`src/rtl/booth_pkg.sv`:
```
// booth_pkg: shared FSM state encoding and default operand width for the Booth multiplier
package booth_pkg;
  localparam int WIDTH_DEF = 8;
  typedef enum logic [1:0] {IDLE, LOAD, RUN, DONE} state_t;
endpackage

```
`src/rtl/booth_mult_n_dp.sv`:
```
// booth_mult_n_dp: radix-2 Booth datapath holding M, A, Q, Q(-1) with one add/sub-and-shift step per cycle
module booth_mult_n_dp import booth_pkg::*; #(
  parameter int WIDTH = WIDTH_DEF
) (
  input  logic               clk,
  input  logic               rst,
  input  logic               ld,
  input  logic               add,
  input  logic               sub,
  input  logic               sh,
  input  logic               signed_mode,
  input  logic [WIDTH-1:0]   a,
  input  logic [WIDTH-1:0]   b,
  output logic               q0,
  output logic               qm1,
  output logic [2*WIDTH-1:0] prod
);
  localparam int W1 = WIDTH + 1;
  logic [W1-1:0] m, q;
  logic [W1:0]   acc, m_x, sum;
  logic          qm;
  assign m_x  = {m[W1-1], m};
  assign sum  = add ? acc + m_x : sub ? acc - m_x : acc;
  assign q0   = q[0];
  assign qm1  = qm;
  assign prod = {acc[WIDTH-2:0], q};
  // the extra top bit of each operand makes unsigned values positive in the signed algorithm
  always_ff @(posedge clk or negedge rst)
    if (!rst) begin
      m   <= '0;
      q   <= '0;
      acc <= '0;
      qm  <= 1'b0;
    end else if (ld) begin
      m   <= {signed_mode & a[WIDTH-1], a};
      q   <= {signed_mode & b[WIDTH-1], b};
      acc <= '0;
      qm  <= 1'b0;
    end else if (sh) begin
      {acc, q, qm} <= {sum[W1], sum, q};
    end
endmodule

```
`src/rtl/booth_mult_n.sv`:
```
// booth_mult_n: sequential radix-2 Booth multiplier with signed/unsigned mode and fixed WIDTH+3 latency
module booth_mult_n import booth_pkg::*; #(
  parameter int WIDTH = WIDTH_DEF
) (
  input  logic               clk,
  input  logic               rst,
  input  logic               start,
  input  logic               signed_mode,
  input  logic [WIDTH-1:0]   a,
  input  logic [WIDTH-1:0]   b,
  output logic               ready,
  output logic               busy,
  output logic               done,
  output logic [2*WIDTH-1:0] product
);
  localparam int CW = $clog2(WIDTH + 2);
  state_t state, nxt;
  logic [CW-1:0] cnt;
  logic [2*WIDTH-1:0] prod;
  logic q0, qm1, run_op, accept;
  assign ready  = (state == IDLE) || (state == DONE);
  assign busy   = (state == LOAD) || (state == RUN);
  assign done   = (state == DONE);
  assign accept = ready & start;
  assign run_op = (state == RUN) && (cnt != '0);
  always_comb
    nxt = (state == LOAD) ? RUN :
          (state == RUN)  ? ((cnt == '0) ? DONE : RUN) :
          (start ? LOAD : IDLE);
  // operands are captured at acceptance so changes while busy cannot leak in
  booth_mult_n_dp #(.WIDTH(WIDTH)) u_dp (
    .clk(clk), .rst(rst), .ld(accept), .add(run_op & ~q0 & qm1), .sub(run_op & q0 & ~qm1),
    .sh(run_op), .signed_mode(signed_mode), .a(a), .b(b), .q0(q0), .qm1(qm1), .prod(prod)
  );
  always_ff @(posedge clk or negedge rst)
    if (!rst) begin
      state   <= IDLE;
      cnt     <= '0;
      product <= '0;
    end else begin
      state <= nxt;
      if (state == LOAD) cnt <= CW'(WIDTH + 1);
      else if (run_op) cnt <= cnt - 1'b1;
      if (state == RUN && cnt == '0) product <= prod;
    end
endmodule

```
`config.mk`:
```
export PLATFORM = ihp-sg13g2
export DESIGN_NAME = booth_mult_n
export DESIGN_NICKNAME = d
export VERILOG_FILES = /design/src/rtl/booth_pkg.sv /design/src/rtl/booth_mult_n_dp.sv /design/src/rtl/booth_mult_n.sv
export SDC_FILE = /design/constraint.sdc
export NUM_CORES = 1
export LEC_CHECK = 0
export BUFFER_PORTS_ARGS = -buffer_cell sg13g2_buf_2
export CAP_MARGIN = 25
export CORE_MARGIN = 22
export CORE_UTILIZATION = 40
export CTS_CLUSTER_DIAMETER = 40
export DETAILED_ROUTE_END_ITERATION = 12
export PLACE_DENSITY = 0.62
export SLEW_MARGIN = 10
export SYNTH_ARGS = -nofsm -noshare
export SYNTH_HDL_FRONTEND = slang
export SYNTH_SLANG_ARGS = --single-unit
export TNS_END_PERCENT = 20
```
`constraint.sdc`:
```
create_clock -name clk -period 1.5 [get_ports clk]
set_clock_uncertainty 0.1 [all_clocks]
set_input_delay 0.075 -clock clk [delete_from_list [all_inputs] [get_ports clk]]
set_output_delay 0.075 -clock clk [all_outputs]
set_load 0.02 [all_outputs]
```
`ihp-sg13g2_excerpts/config.mk`:
```
# Some lines of ihp-sg13g2/config.mk
# A value set with ?= is a default, which the design's own settings replace.
export DONT_USE_CELLS += \
sg13g2_lgcp_1 \
sg13g2_sighold \
sg13g2_slgcp_1 \
sg13g2_dfrbp_2
export IO_PLACER_V ?= Metal2
export IO_PLACER_H ?= Metal3
export MIN_ROUTING_LAYER    ?= Metal2
export MAX_ROUTING_LAYER    ?= Metal5
```
`ihp-sg13g2_excerpts/tech.lef`:
```
# Some lines of ihp-sg13g2/lef/sg13g2_tech.lef
LAYER Metal1
  TYPE ROUTING ;
  DIRECTION HORIZONTAL ;
  PITCH 0.42 ;
  WIDTH 0.16 ;
END Metal1
LAYER Metal2
  TYPE ROUTING ;
  DIRECTION VERTICAL ;
  PITCH 0.48 ;
  WIDTH 0.20 ;
END Metal2
LAYER Metal3
  TYPE ROUTING ;
  DIRECTION HORIZONTAL ;
  PITCH 0.42 ;
  WIDTH 0.20 ;
END Metal3
LAYER Metal4
  TYPE ROUTING ;
  DIRECTION VERTICAL ;
  PITCH 0.48 ;
  WIDTH 0.20 ;
END Metal4
LAYER Metal5
  TYPE ROUTING ;
  DIRECTION HORIZONTAL ;
  PITCH 0.42 ;
  WIDTH 0.20 ;
END Metal5
# Some lines of ihp-sg13g2/lef/sg13g2_stdcell.lef
SITE CoreSite
  CLASS CORE ;
  SIZE 0.48 BY 3.78 ;
END CoreSite
```
`ihp-sg13g2_excerpts/setRC.tcl`:
```
# Some lines of ihp-sg13g2/setRC.tcl
# kohm/um and pF/um, for estimates until the routed wires are extracted.
set_layer_rc -layer Metal2 -resistance 2.53519E-03 -capacitance 1.69121E-04
set_layer_rc -layer Metal3 -resistance 1.54329E-03 -capacitance 1.82832E-04
set_layer_rc -layer Metal4 -resistance 6.31424E-04 -capacitance 1.66454E-04
set_layer_rc -layer Metal5 -resistance 6.84051E-04 -capacitance 8.57431E-05
set_wire_rc -signal -resistance 2.07259E-03 -capacitance 1.73072E-04
set_wire_rc -clock -resistance 2.48603E-03 -capacitance 1.44812E-04
```
`ihp-sg13g2_excerpts/cells.lib`:
```
/* An excerpt, not the whole library; the values are those that the flow read. It holds, for a
   selection of cell families, the type with the most instances after synthesis of the first run. It
   also covers part of the worst setup path after synthesis of the first run. Delay tables are given
   for some arcs of that path, cut to the rows and columns near its slews and loads. Where several
   tables fit an arc's edges, the slowest sets its delay; tables that set no delay on this path are
   left out. Everything else is left out. */
/* ihp-sg13g2/lib/sg13g2_stdcell_typ_1p20V_25C.lib */
library (sg13g2_stdcell_typ_1p20V_25C) {
  delay_model : table_lookup;
  capacitive_load_unit (1,pf);
  leakage_power_unit : "1pW";
  time_unit : "1ns";
  voltage_unit : "1V";
  input_threshold_pct_fall : 50;
  input_threshold_pct_rise : 50;
  nom_temperature : 25;
  nom_voltage : 1.2;
  output_threshold_pct_fall : 50;
  output_threshold_pct_rise : 50;
  slew_lower_threshold_pct_fall : 20;
  slew_lower_threshold_pct_rise : 20;
  slew_upper_threshold_pct_fall : 80;
  slew_upper_threshold_pct_rise : 80;
  operating_conditions (sg13g2_stdcell_typ_1p20V_25C) {
    process : 1;
    temperature : 25;
    voltage : 1.2;
  }
  lu_table_template (TIMING_DELAY_7x7ds1) {
    variable_1 : input_net_transition;
    variable_2 : total_output_net_capacitance;
  }
  cell (sg13g2_a221oi_1) {
    area : 14.5152;
    pin (Y) {
      direction : "output";
      function : "!((A1*A2)+(B1*B2)+C1)";
      timing () {
        related_pin : "B2";
        timing_sense : negative_unate;
        timing_type : combinational;
        when : "(A1 * !A2 * B1 * !C1)";
        cell_rise (TIMING_DELAY_7x7ds1) {
          index_1 ("0.0186, 0.0966");
          index_2 ("0.001, 0.0234");
          values ( \
            "0.107336, 0.3069", \
            "0.136267, 0.33759" \
          );
        }
      }
    }
    pin (A1) {
      direction : "input";
      capacitance : 0.00296655;
      rise_capacitance : 0.00294125;
      fall_capacitance : 0.00299185;
    }
    pin (A2) {
      direction : "input";
      capacitance : 0.00300247;
      rise_capacitance : 0.00305076;
      fall_capacitance : 0.00295419;
    }
    pin (B1) {
      direction : "input";
      capacitance : 0.00292453;
      rise_capacitance : 0.00291621;
      fall_capacitance : 0.00293285;
    }
    pin (B2) {
      direction : "input";
      capacitance : 0.00302059;
      rise_capacitance : 0.00308525;
      fall_capacitance : 0.00295594;
    }
    pin (C1) {
      direction : "input";
      capacitance : 0.0028559;
      rise_capacitance : 0.00293337;
      fall_capacitance : 0.00277843;
    }
  }
  cell (sg13g2_and2_1) {
    area : 9.072;
    pin (X) {
      direction : "output";
      function : "(A*B)";
      timing () {
        related_pin : "B";
        timing_sense : positive_unate;
        timing_type : combinational;
        cell_fall (TIMING_DELAY_7x7ds1) {
          index_1 ("0.0966, 0.174, 0.3294");
          index_2 ("0.001, 0.0234");
          values ( \
            "0.0973659, 0.155017", \
            "0.120862, 0.179861", \
            "0.154212, 0.216689" \
          );
        }
      }
    }
    pin (A) {
      direction : "input";
      capacitance : 0.00254256;
      rise_capacitance : 0.00254437;
      fall_capacitance : 0.00254074;
    }
    pin (B) {
      direction : "input";
      capacitance : 0.00253612;
      rise_capacitance : 0.0025895;
      fall_capacitance : 0.00248274;
    }
  }
  cell (sg13g2_dfrbpq_1) {
    area : 48.9888;
    cell_leakage_power : 510.516;
    pin (Q) {
      direction : "output";
      function : "IQ";
      timing () {
        related_pin : "CLK";
        timing_sense : non_unate;
        timing_type : rising_edge;
        cell_rise (TIMING_DELAY_7x7ds1) {
          index_1 ("0.0186, 0.0966");
          index_2 ("0.001, 0.0234, 0.039");
          values ( \
            "0.156312, 0.221556, 0.264872", \
            "0.193883, 0.259702, 0.303134" \
          );
        }
      }
    }
    pin (CLK) {
      direction : "input";
      capacitance : 0.00276968;
      rise_capacitance : 0.00296935;
      fall_capacitance : 0.00253673;
    }
    pin (D) {
      direction : "input";
      capacitance : 0.00141962;
      rise_capacitance : 0.00140953;
      fall_capacitance : 0.00142972;
    }
    pin (RESET_B) {
      direction : "input";
      capacitance : 0.00508666;
      rise_capacitance : 0.00509659;
      fall_capacitance : 0.00507838;
    }
    ff (IQ,IQN) {
      clear : "RESET_B'";
      clocked_on : "CLK";
      next_state : "D";
    }
  }
  cell (sg13g2_nand2_1) {
    area : 7.2576;
    cell_leakage_power : 81.2456;
    pin (Y) {
      direction : "output";
      function : "!(A*B)";
    }
    pin (A) {
      direction : "input";
      capacitance : 0.00288593;
      rise_capacitance : 0.00292764;
      fall_capacitance : 0.00284422;
    }
    pin (B) {
      direction : "input";
      capacitance : 0.00297812;
      rise_capacitance : 0.00309603;
      fall_capacitance : 0.0028602;
    }
  }
  cell (sg13g2_nand4_1) {
    area : 10.8864;
    pin (Y) {
      direction : "output";
      function : "!(A*B*C*D)";
      timing () {
        related_pin : "C";
        timing_sense : negative_unate;
        timing_type : combinational;
        cell_fall (TIMING_DELAY_7x7ds1) {
          index_1 ("0.0966, 0.174");
          index_2 ("0.001, 0.0234, 0.039");
          values ( \
            "0.10484, 0.287102, 0.410026", \
            "0.122763, 0.31317, 0.436788" \
          );
        }
      }
    }
    pin (A) {
      direction : "input";
      capacitance : 0.00287103;
      rise_capacitance : 0.00290247;
      fall_capacitance : 0.00283958;
    }
    pin (B) {
      direction : "input";
      capacitance : 0.00301034;
      rise_capacitance : 0.00310698;
      fall_capacitance : 0.00291369;
    }
    pin (C) {
      direction : "input";
      capacitance : 0.00302907;
      rise_capacitance : 0.00313842;
      fall_capacitance : 0.00291972;
    }
    pin (D) {
      direction : "input";
      capacitance : 0.00299934;
      rise_capacitance : 0.00312127;
      fall_capacitance : 0.00287742;
    }
  }
  cell (sg13g2_o21ai_1) {
    area : 9.072;
    cell_leakage_power : 126.64;
    pin (Y) {
      direction : "output";
      function : "!((A1+A2)*B1)";
    }
    pin (A1) {
      direction : "input";
      capacitance : 0.00337155;
      rise_capacitance : 0.00346418;
      fall_capacitance : 0.00327892;
    }
    pin (A2) {
      direction : "input";
      capacitance : 0.0033406;
      rise_capacitance : 0.00352754;
      fall_capacitance : 0.00315366;
    }
    pin (B1) {
      direction : "input";
      capacitance : 0.00320963;
      rise_capacitance : 0.00329962;
      fall_capacitance : 0.00311964;
    }
  }
}
```
-- Use of the excerpt's cells after synthesis of the first run
- cells by type (library cell ; count ; area of all instances (um^2)):
    dfrbpq_1 ; 50 ; 2449.4
    o21ai_1 ; 44 ; 399.2
    nand2_1 ; 38 ; 275.8
    and2_1 ; 16 ; 145.2
    a221oi_1 ; 14 ; 203.2
    nand4_1 ; 5 ; 54.4
    types not in the excerpt (29) ; 207 ; 2218.6
    all cells ; 374 ; 5745.8

-- Slew, load and delay along the worst setup path after synthesis of the first run
No wires, ideal clock.
- kind: register to register
- launch clock arrival: 0.0000 ns
- arcs (library cell ; timing arc ; transitions ; input transition (ns) ; fanout ; load capacitance (pF) ; arc delay (ns) ; output arrival (ns)):
    dfrbpq_1 ; CLK to Q ; rise to rise ; 0.0000 ; 1 ; 0.0173 ; 0.1948 ; 0.1948
    buf_16 ; A to X ; rise to rise ; 0.0798 ; 10 ; 0.0340 ; 0.0922 ; 0.2870
    a21o_1 ; A1 to X ; rise to rise ; 0.0252 ; 2 ; 0.0061 ; 0.0999 ; 0.3869
    a22oi_1 ; B1 to Y ; rise to fall ; 0.0410 ; 4 ; 0.0113 ; 0.0910 ; 0.4779
    o21ai_1 ; A2 to Y ; fall to rise ; 0.0989 ; 2 ; 0.0062 ; 0.1270 ; 0.6049
    nand4_1 ; C to Y ; rise to fall ; 0.1072 ; 5 ; 0.0141 ; 0.2144 ; 0.8194
    and2_1 ; B to X ; fall to fall ; 0.1926 ; 3 ; 0.0094 ; 0.1471 ; 0.9665
    a221oi_1 ; B2 to Y ; fall to rise ; 0.0440 ; 1 ; 0.0025 ; 0.1302 ; 1.0966
    or3_1 ; C to X ; rise to rise ; 0.1022 ; 1 ; 0.0032 ; 0.1007 ; 1.1974
    a22oi_1 ; A2 to Y ; rise to fall ; 0.0270 ; 1 ; 0.0014 ; 0.0535 ; 1.2508
- arrival: 1.2508 ns
- required time: 1.2676 ns
- setup slack: 0.0168 ns

==> tab_implementation.tex, run 1 <==
\begin{tabular}{lr}
\hline
Metric & Value \\
\hline
\multicolumn{2}{l}{\textbf{Final layout}} \\
Fraction of layout instances using a drive strength above 1 & 0.169 \\
Filler cell count & 824 \\
Core Util, Final & 0.489 \\
Final cell area excluding filler cells & 6840 µm² \\
Most common cell after layout, fill and taps aside & buf\_1 \\
Commonest non-fill, non-tap cells in the layout & buf\_1, buf\_2, o21ai\_1, dfrbpq\_1, nand2\_1 \\
Number of standard cells in the final layout excluding fillers & 492 \\
Area added between synthesis and finish & 19.1\% \\
Antenna fix cells & 0 \\
Final-stage net count & 508 \\
\multicolumn{2}{l}{\textbf{Setup path}} \\
Critical Setup Path Class & reg2reg \\
List of cells traversed by the critical path & a21o\_1 -> a221oi\_1 -> o21ai\_1 -> nand4\_1 -> buf\_2 -> and2\_2 -> o21ai\_1 -> a221oi\_1 -> a22oi\_1 \\
Launch point of the worst path & u\_dp.m[0] \\
FF-to-FF Start & u\_dp.m[0] \\
Launching element type of the critical path & register \\
Highest net fanout along the worst path & 5 \\
Number of buffers and inverters on the critical path & 1 \\
Slowest cell delay on critical path & 200 ps \\
Crit path capture type & register \\
Data required time of the worst path & 1510 ps \\
Arrival time reported for the critical path endpoint & 1500 ps \\
Slowest cell on the critical path & dfrbpq\_2 \\
Top Family by Delay on Critical Path & compound AO/OA/AOI/OAI gates \\
\multicolumn{2}{l}{\textbf{Yosys}} \\
Number of library cell types mapped by synthesis & 35 \\
Post-synthesis sequential area ratio & 0.426 \\
YS warnings & 1 \\
Number of synthesized register bits & 50 \\
Average footprint of a synthesized cell & 15.4 µm² \\
Cell accounting for the most synthesized area & dfrbpq\_1 \\
Area share of the largest cell type after synthesis & 0.426 \\
Cell count after synthesis & 374 \\
Post-synthesis net count & 394 \\
Cell types occupying the most area after synthesis & dfrbpq\_1, o21ai\_1, a21oi\_1 \\
Netlist area before placement & 5750 µm² \\
\multicolumn{2}{l}{\textbf{Placement}} \\
Number of port buffers & 38 \\
Placed cell area & 6280 µm² \\
Cell count after placement & 453 \\
HPWL after DPL & 9.16 mm \\
Final weighted congestion in routability-driven placement & 0.505 \\
\multicolumn{2}{l}{\textbf{Clock tree}} \\
Buffer type at the clock tree root & buf\_4 \\
CTS H-tree depth & 3 \\
TritonCTS clock tree & built \\
Clock buffer count from CTS & 9 \\
Maximum clock path buffer count & 2 \\
Clock edge transition at the registers on the reported setup and hold paths & 50 ps \\
Worst-skew pair later-pin latency & 240 ps \\
TritonCTS Sinks & 50 \\
\multicolumn{2}{l}{\textbf{Drt}} \\
DRC marker count from the first detailed-route iteration & 217 \\
Via total after detailed routing & 2987 \\
DRC errors left & 0 \\
Avg WL per Cell & 24.0 µm \\
Aggregate routed wire length & 11.8 mm \\
Number of nets with antenna violations after detailed routing & 0 \\
DR vias/cell & 6.07 \\
Number of detailed-routing iterations run before antenna repair & 4 \\
\multicolumn{2}{l}{\textbf{Die}} \\
Number of placed I/O pins & 39 \\
Die H & 164 µm \\
Tap cells & 0 \\
Die area & 26800 µm² \\
Die Wd & 164 µm \\
Starting Density & 0.410 \\
Number of core rows & 31 \\
Core region area & 14000 µm² \\
\multicolumn{2}{l}{\textbf{Status}} \\
Run status & finished, final reports clean \\
\multicolumn{2}{l}{\textbf{STA}} \\
Transition time of the tightest slew-check pin & 228 ps \\
Maximum clock frequency & 671 MHz \\
Final Cycle Share & 0.993 \\
Worst slew margin relative to its limit & 0.909 \\
Clock period minus worst slack & 1490 ps \\
Setup repair after global routing missed its margin & yes \\
Final hold vios & 0 \\
Max-fanout violation count & 0 \\
Setup Viol. Count Final & 0 \\
Total count of max-transition violations in the final report & 0 \\
Final worst hold slack & 196 ps \\
\multicolumn{2}{l}{\textbf{GRT}} \\
Total global-route track usage & 0.0608 \\
Via count of the first global-routing pass & 3014 \\
Wire length of the first global-routing pass & 18.6 mm \\
Antenna violations before repair & 0 \\
Pin count of the biggest net entering global routing & 9 \\
Final global-route overflow total & 0 \\
\multicolumn{2}{l}{\textbf{Flow run}} \\
Max-capacitance violation count & 0 \\
\multicolumn{2}{l}{\textbf{Pwr}} \\
IR Drop Worst-Case VDD & 8.51 mV \\
Cell Pwr Density & 930 nW/µm² \\
Standby leakage power & 486 nW \\
\multicolumn{2}{l}{\textbf{Min path}} \\
Min-delay src & product[0] \\
Worst hold-check path type & reg2reg \\
\hline
\end{tabular}
[state kept, by name (all words and copies together) (netlist names)]
signal    count
product      16
u_dp.acc      9
u_dp.q        9
state         2
u_dp.m        9
u_dp.qm1      1
cnt           4
[cells by family (layout without fill, tap and decap cells)]
kind of cell,count (synthesis),in the layout,share of synthesized area
AO/OA/AOI/OAI,114,114,0.203
XOR/XNOR,5,5,0.0126
buffers and inverters,39,157,0.0726
flip-flops,50,50,0.426
multiplexers,19,19,0.0606
AND/OR/NAND/NOR,147,147,0.225
[layout make-up]
type | count | area, µm² | share of cell area
Inverter | 15 | 81.6 | 0.0119
Clock buffer | 9 | 131 | 0.0191
Timing Repair Buffer | 127 | 1250 | 0.183
Sequential cell | 50 | 2460 | 0.359
Multi-Input combinational cell | 285 | 2890 | 0.422
Clock inverter | 6 | 32.7 | 0.00477
[final timing paths]
| check | endpoint | slack, ps | cells after the start |
|---|---|---|---|
| hold reg to reg | product[0] | 200 | 2 |
| setup reg to reg | u_dp.acc[6] | 10 | 9 |
| hold / removal | product[0] | 200 | 2 |
| min in group asynchronous | state[1] | 310 | 2 |
| max in group asynchronous | u_dp.acc[3] | 520 | 4 |
| setup / recovery | u_dp.acc[6] | 10 | 9 |
[cell usage after synthesis (all sizes together)]
cell,instances
nand2b,7
nor2b,9
or2,4
nor2,30
a221oi,14
xor2,4
a21oi,36
nand3b,3
buf,24
dfrbpq,50
inv,15
or4,4
or3,4
and2,17
nand4,5
xnor2,1
nand2,39
o21ai,44
nor3,8
nand3,14
and3,1
a21o,10
a22oi,10
nor4,2
mux2,19
[per-stage QoR]
step	setup TNS [ps]	power [mW]	setup slack, ps
3_3_place_gp	0	5.72	23.7
5_1_grt	-334	6.78	-70.9
6_report	0	6.36	10.4
2_1_floorplan	0	4.98	16.8
3_5_place_dp	0	5.74	3.10
4_1_cts	-0.816	6.33	-0.816
[metal layers]
metal | track usage | vias up | wire, µm
Metal5 | 0 | - | 15
Metal4 | 0.00155 | 2 | 483
Metal3 | 0.0996 | 80 | 5400
Metal2 | 0.148 | 1306 | 5900
Metal1 | - | 1599 | -
[repair_timing]
item / 4_1_cts / 5_1_grt
endpoints found under the setup margin: 3 / 13
endpoints found under the hold margin: 22 / 0
resized for setup: 1 / 14
hold buffers: 19 / 0
setup buffers: 0 / 6
pin swaps: 2 / 11
[report_power, final]
group	internal [mW]	total, mW	switching [mW]
logic	1.25	2.87	1.61
clock network	0.233	0.546	0.312
registers	2.65	2.95	0.301
[worst register-to-register path: stages, from the launching register on]
cell	delay, ps
dfrbpq_2	200
a21o_1	130
a221oi_1	190
o21ai_1	130
nand4_1	60
buf_2	100
and2_2	120
o21ai_1	70
a221oi_1	170
a22oi_1	100
Power figures use the tool's default switching activity.
==> inputs of run 2 (changes only) <==
- CTS_BUF_LIST: default -> sg13g2_buf_16
==> run 2 against run 1 <==
The run now ends with setup timing unresolved. Non-clock buffer count is 6 lower. Wire length down 0.14%. Worst setup slack worse by 20 ps. Power up 12%. Via count down 0.27%. Clock power grew 140%. Sequential share of layout area down 0.95 points. Sequential cell count is the same. Largest power group unchanged.
==> tab_implementation.tex, run 2 (synthesized netlist as in run 1, its figures left out) <==
\begin{tabular}{lr}
\hline
Metric & Value \\
\hline
\multicolumn{2}{l}{\textbf{Setup path}} \\
FF-to-FF Start & u\_dp.m[0] \\
List of cells traversed by the critical path & a21o\_1 -> a221oi\_1 -> o21ai\_1 -> nand4\_1 -> buf\_2 -> nand3b\_1 -> a221oi\_1 -> or3\_1 -> a22oi\_1 \\
Cell repeated most along the worst path & a221oi\_1 \\
Slowest cell delay on critical path & 210 ps \\
Launch point of the worst path & u\_dp.m[0] \\
Slowest cell on the critical path & a221oi\_1 \\
Number of cell instances on the worst register-to-register path & 9 \\
Launching element type of the critical path & register \\
Crit path capture type & register \\
Arrival time reported for the critical path endpoint & 1440 ps \\
Setup slack, reg-to-reg & -10 ps \\
Highest net fanout along the worst path & 5 \\
Data required time of the worst path & 1430 ps \\
Worst flop-to-flop path endpoint & u\_dp.acc[6] \\
Critical Setup Path Class & reg2reg \\
\multicolumn{2}{l}{\textbf{Pwr}} \\
Portion of total power attributed to the clock network & 0.184 \\
Sequential Power Share & 0.416 \\
Net switching share of the total power & 0.329 \\
Standby leakage power & 483 nW \\
Int Pwr & 4.76 mW \\
Power, Total & 7.10 mW \\
Combinational cell fraction of total power & 0.400 \\
Net switching power & 2.34 mW \\
Cell Pwr Density & 1010 nW/µm² \\
IR Drop Worst-Case VDD & 9.90 mV \\
\multicolumn{2}{l}{\textbf{Drt}} \\
Metal3 Wirelength & 5.47 mm \\
Metal4 WL & 423 µm \\
DR vias/cell & 6.13 \\
Aggregate routed wire length & 11.8 mm \\
Via total after detailed routing & 2979 \\
Number of nets with antenna violations after detailed routing & 0 \\
DRC marker count from the first detailed-route iteration & 236 \\
DRC errors left & 0 \\
Wire length the detailed router placed on Metal2 & 5.84 mm \\
Number of detailed-routing iterations run before antenna repair & 4 \\
Avg WL per Cell & 24.2 µm \\
\multicolumn{2}{l}{\textbf{STA}} \\
Final Cycle Share & 1.01 \\
Clock period minus worst slack & 1510 ps \\
Final worst hold slack & 15.0 ps \\
Final hold vios & 0 \\
Total count of max-transition violations in the final report & 0 \\
Setup repair after global routing missed its margin & yes \\
Worst slew margin relative to its limit & 0.905 \\
Max-fanout violation count & 0 \\
Minimum setup slack in the final design & -9.71 ps \\
Setup Viol. Count Final & 1 \\
Maximum clock frequency & 662 MHz \\
Transition time of the tightest slew-check pin & 239 ps \\
\multicolumn{2}{l}{\textbf{Min path}} \\
Worst hold-check path type & in2reg \\
Min-delay src & a[0] \\
Min-Delay Path Depth & 2 \\
Worst Hold Endpoint & u\_dp.m[0] \\
\multicolumn{2}{l}{\textbf{Flow run}} \\
Max-capacitance violation count & 0 \\
\multicolumn{2}{l}{\textbf{Final layout}} \\
Most flops, register & product \\
Most common cell after layout, fill and taps aside & buf\_2 \\
Max reg flops & 16 \\
Fraction of layout instances using a drive strength above 1 & 0.165 \\
Core Util, Final & 0.501 \\
Area added between synthesis and finish & 22.2\% \\
Filler cell count & 801 \\
Antenna fix cells & 0 \\
Commonest non-fill, non-tap cells in the layout & buf\_2, buf\_1, dfrbpq\_1, o21ai\_1, nand2\_1 \\
Final-stage net count & 502 \\
\multicolumn{2}{l}{\textbf{GRT}} \\
Wire length of the first global-routing pass & 18.7 mm \\
Pin count of the biggest net entering global routing & 9 \\
Total global-route track usage & 0.0610 \\
Final global-route overflow total & 0 \\
Via count of the first global-routing pass & 3033 \\
Antenna violations before repair & 0 \\
\multicolumn{2}{l}{\textbf{Clock tree}} \\
Clock buffer count from CTS & 9 \\
TritonCTS clock tree & built \\
TritonCTS Sinks & 50 \\
Worst-skew pair later-pin latency & 160 ps \\
Buffer type at the clock tree root & buf\_16 \\
Clock edge transition at the registers on the reported setup and hold paths & 20 ps \\
CTS H-tree depth & 3 \\
Maximum clock path buffer count & 2 \\
\multicolumn{2}{l}{\textbf{Die}} \\
Core region area & 14000 µm² \\
Number of core rows & 31 \\
Number of placed I/O pins & 39 \\
Tap cells & 0 \\
Starting Density & 0.410 \\
Die H & 164 µm \\
Die Wd & 164 µm \\
Die area & 26800 µm² \\
\multicolumn{2}{l}{\textbf{Status}} \\
Failing checks & setup timing \\
Run status & complete, but fails checks \\
\multicolumn{2}{l}{\textbf{Placement}} \\
Number of port buffers & 38 \\
HPWL after DPL & 9.16 mm \\
Final weighted congestion in routability-driven placement & 0.505 \\
\hline
\end{tabular}
run 2: cell count changes in the layout (fill, tap and decap cells not counted), sizes merged:
cell / change
buf: -3
dlygate4sd3: -3
run 2: worst max-delay path by stage:
| stage | end | slack (ps) |
|---|---|---|
| 3_5_place_dp | u_dp.acc[7] | 3 |
| 6_report | u_dp.acc[6] | -10 |
| 3_3_place_gp | u_dp.acc[2] | 20 |
| 2_1_floorplan | u_dp.acc[6] | 20 |
| 4_1_cts | u_dp.acc[6] | -3 |
| 5_1_grt | u_dp.acc[6] | -70 |
run 2: routing by layer:
| layer | GRT usage | share of wire | vias to the layer above |
|---|---|---|---|
| Metal5 | 0 | 0.0034 | - |
| Metal2 | 0.148 | 0.50 | 1315 |
| Metal1 | - | - | 1585 |
| Metal4 | 0.00189 | 0.036 | 3 |
| Metal3 | 0.100 | 0.46 | 76 |
run 2: final cells by class:
| cell class | instances | area, µm² | share of cell area |
|---|---|---|---|
| Clock buffer | 9 | 408 | 0.0581 |
| Clock inverter | 6 | 32.7 | 0.00465 |
| Inverter | 15 | 83.5 | 0.0119 |
| Multi-Input combinational cell | 285 | 2880 | 0.411 |
| Sequential cell | 50 | 2460 | 0.350 |
| Timing Repair Buffer | 121 | 1160 | 0.165 |
run 2: critical path, delay by kind of cell (launching register included):
family                 cells  cell delay [ps]
AO/OA/AOI/OAI              5              700
AND/OR/NAND/NOR            3              290
flip-flops                 1              190
buffers and inverters      1              110
run 2: repair_timing:
item | CTS | global route
resized for setup | 1 | 9
hold buffers | 16 | 0
endpoints found under the setup margin | 2 | 13
endpoints found under the hold margin | 17 | 0
setup buffers | 0 | 2
pin swaps | 1 | 15
run 2: power groups by stage:
stage / registers (mW) / logic [mW] / clock network (mW)
floorplan: 3.01 / 1.97 / 0
global placement: 2.95 / 2.77 / 0
detailed placement: 2.96 / 2.78 / 0
CTS: 2.95 / 2.82 / 1.33
global route: 3.02 / 3.12 / 1.38
finish: 2.96 / 2.84 / 1.31
run 2: per-stage QoR:
stage | TNS, ps | setup slack [ps] | std cells | area [µm²]
6_report | -9.71 | -9.71 | 486 | 7020
4_1_cts | -4.05 | -3.30 | 484 | 6990
3_5_place_dp | 0 | 3.10 | 453 | 6280
3_3_place_gp | 0 | 23.7 | 453 | 6280
2_1_floorplan | 0 | 16.8 | 374 | 5750
5_1_grt | -569 | -70.2 | 486 | 7020
==> inputs of run 3 (changes only) <==
- PLACE_DENSITY: 0.62 -> default
==> run 3 against run 2 <==
The run still ends with setup timing unresolved. Non-clock buffer count up 8. Largest power group is now combinational cells. Worst hold slack lost 4.4 ps. Critical path depth down 1. Critical path type unchanged. Wire length grew 3.0%. Core utilization rose by 0.69 points.
==> tab_implementation.tex, run 3 (synthesized netlist as in run 1, its figures left out) <==
\begin{tabular}{lr}
\hline
Metric & Value \\
\hline
\multicolumn{2}{l}{\textbf{Setup path}} \\
Highest net fanout along the worst path & 4 \\
FF-to-FF Start & u\_dp.acc[0] \\
Crit path capture type & register \\
Slowest cell on the critical path & a221oi\_1 \\
List of cells traversed by the critical path & nand2b\_2 -> a221oi\_1 -> a21oi\_1 -> a22oi\_1 -> buf\_1 -> o21ai\_1 -> or4\_1 -> nand4\_1 \\
Critical Setup Path Class & reg2reg \\
Slowest cell delay on critical path & 220 ps \\
Launching element type of the critical path & register \\
Data required time of the worst path & 1440 ps \\
Arrival time reported for the critical path endpoint & 1470 ps \\
Launch point of the worst path & u\_dp.acc[0] \\
\multicolumn{2}{l}{\textbf{Drt}} \\
DRC marker count from the first detailed-route iteration & 233 \\
DRC errors left & 0 \\
DR vias/cell & 6.28 \\
Avg WL per Cell & 24.6 µm \\
Number of detailed-routing iterations run before antenna repair & 4 \\
Number of nets with antenna violations after detailed routing & 0 \\
Via total after detailed routing & 3103 \\
Aggregate routed wire length & 12.1 mm \\
\multicolumn{2}{l}{\textbf{Final layout}} \\
Commonest non-fill, non-tap cells in the layout & buf\_1, buf\_2, dfrbpq\_1, o21ai\_1, nand2\_1 \\
Max reg flops & 16 \\
Most flops, register & product \\
Filler cell count & 804 \\
Fraction of layout instances using a drive strength above 1 & 0.158 \\
Area added between synthesis and finish & 23.9\% \\
Most common cell after layout, fill and taps aside & buf\_1 \\
Final-stage net count & 510 \\
Antenna fix cells & 0 \\
Final cell area excluding filler cells & 7120 µm² \\
\multicolumn{2}{l}{\textbf{Die}} \\
Number of core rows & 31 \\
Die Wd & 164 µm \\
Core region area & 14000 µm² \\
Die area & 26800 µm² \\
Tap cells & 0 \\
Number of placed I/O pins & 39 \\
Starting Density & 0.410 \\
Die H & 164 µm \\
\multicolumn{2}{l}{\textbf{Flow run}} \\
Max-capacitance violation count & 0 \\
\multicolumn{2}{l}{\textbf{STA}} \\
Max-fanout violation count & 0 \\
Setup repair after global routing missed its margin & yes \\
Maximum clock frequency & 653 MHz \\
Setup Viol. Count Final & 4 \\
Worst slew margin relative to its limit & 0.875 \\
Clock period minus worst slack & 1530 ps \\
Setup TNS Final & -82.4 ps \\
Minimum setup slack in the final design & -30.7 ps \\
Transition time of the tightest slew-check pin & 314 ps \\
Total count of max-transition violations in the final report & 0 \\
Final hold vios & 0 \\
Final Cycle Share & 1.02 \\
\multicolumn{2}{l}{\textbf{Pwr}} \\
Power, Total & 7.21 mW \\
IR Drop Worst-Case VDD & 12.0 mV \\
Cell Pwr Density & 1010 nW/µm² \\
Standby leakage power & 478 nW \\
\multicolumn{2}{l}{\textbf{GRT}} \\
Antenna violations before repair & 0 \\
Via count of the first global-routing pass & 3088 \\
Wire length of the first global-routing pass & 19.4 mm \\
Total global-route track usage & 0.0627 \\
Pin count of the biggest net entering global routing & 9 \\
Final global-route overflow total & 0 \\
\multicolumn{2}{l}{\textbf{Min path}} \\
Min-delay src & a[0] \\
Worst hold-check path type & in2reg \\
\multicolumn{2}{l}{\textbf{Clock tree}} \\
Clock edge transition at the registers on the reported setup and hold paths & 20 ps \\
Buffer type at the clock tree root & buf\_16 \\
TritonCTS Sinks & 50 \\
Worst-skew pair later-pin latency & 160 ps \\
Clock buffer count from CTS & 9 \\
CTS H-tree depth & 3 \\
TritonCTS clock tree & built \\
Maximum clock path buffer count & 2 \\
\multicolumn{2}{l}{\textbf{Placement}} \\
Number of port buffers & 38 \\
Placed cell area & 6310 µm² \\
Final weighted congestion in routability-driven placement & 0.519 \\
HPWL after DPL & 9.55 mm \\
\multicolumn{2}{l}{\textbf{Status}} \\
Run status & complete, but fails checks \\
Failing checks & setup timing \\
\hline
\end{tabular}
-- run 3: cell count changes in the layout (fill, tap and decap cells not counted) --
cell	previous run	this run
nor4_1	2	1
dfrbpq_2	5	1
buf_1	49	58
inv_2	1	2
and2_2	1	2
nor4_2	0	1
inv_1	20	19
dfrbpq_1	45	49
and2_1	16	15
buf_4	3	1
buf_2	52	50
buf_8	1	4
-- run 3: cell type report --
cell class,count,area [µm²],area share
repair buffers,129,1240,0.175
multi-input cells,285,2900,0.407
flip-flops and latches,50,2450,0.344
inverters,15,85.3,0.0120
clock buffers,9,408,0.0573
clock inverters,6,32.7,0.00459
-- run 3: through the flow --
| stage | hold WS [ps] | util | setup slack, ps | std cells |
|---|---|---|---|---|
| 5_1_grt | 13.8 | 0.508 | -109 | 494 |
| 3_3_place_gp | 139 | 0.451 | 29.9 | 454 |
| 3_5_place_dp | 140 | 0.451 | -40.9 | 454 |
| 2_1_floorplan | 70.6 | - | 16.8 | 374 |
| 4_1_cts | 4.59 | 0.504 | 2.51 | 491 |
| 6_report | 10.5 | 0.508 | -30.7 | 494 |
-- run 3: final timing paths --
| path | to | slack (ps) | cells past startpoint |
|---|---|---|---|
| max in group asynchronous | product[1] | 810 | 3 |
| hold / removal | u_dp.m[0] | 10 | 2 |
| hold reg to reg | product[0] | 200 | 2 |
| setup / recovery | u_dp.acc[8] | -30 | 8 |
| min in group asynchronous | product[0] | 40 | 1 |
| setup reg to reg | u_dp.acc[8] | -30 | 8 |
-- run 3: repair_timing --
action / CTS / global route
hold buffers: 16 / 0
setup endpoints to repair: 2 / 12
pin swaps: 6 / 8
resized for setup: 1 / 7
endpoints found under the hold margin: 17 / 0
setup buffers: 6 / 3
-- run 3: layer usage --
layer   up-vias  wire [µm]  track usage  share of wire
Metal4        0        456     0.000688          0.038
Metal2     1399       6330        0.157           0.52
Metal5        -          0            0              0
Metal3       96       5350        0.100           0.44
Metal1     1608          -            -              -
-- run 3: report_power, final --
part	internal, mW	total (mW)	switching (mW)
Sequential	2.65	2.94	0.288
Clock	0.884	1.30	0.420
Combinational	1.28	2.97	1.68
-- run 3: worst max-delay path, delay by kind of cell, from the launching register on --
kind | cells | cell delay [ps]
flip-flops | 1 | 190
buffers and inverters | 1 | 110
AO/OA/AOI/OAI | 4 | 600
AND/OR/NAND/NOR | 3 | 410
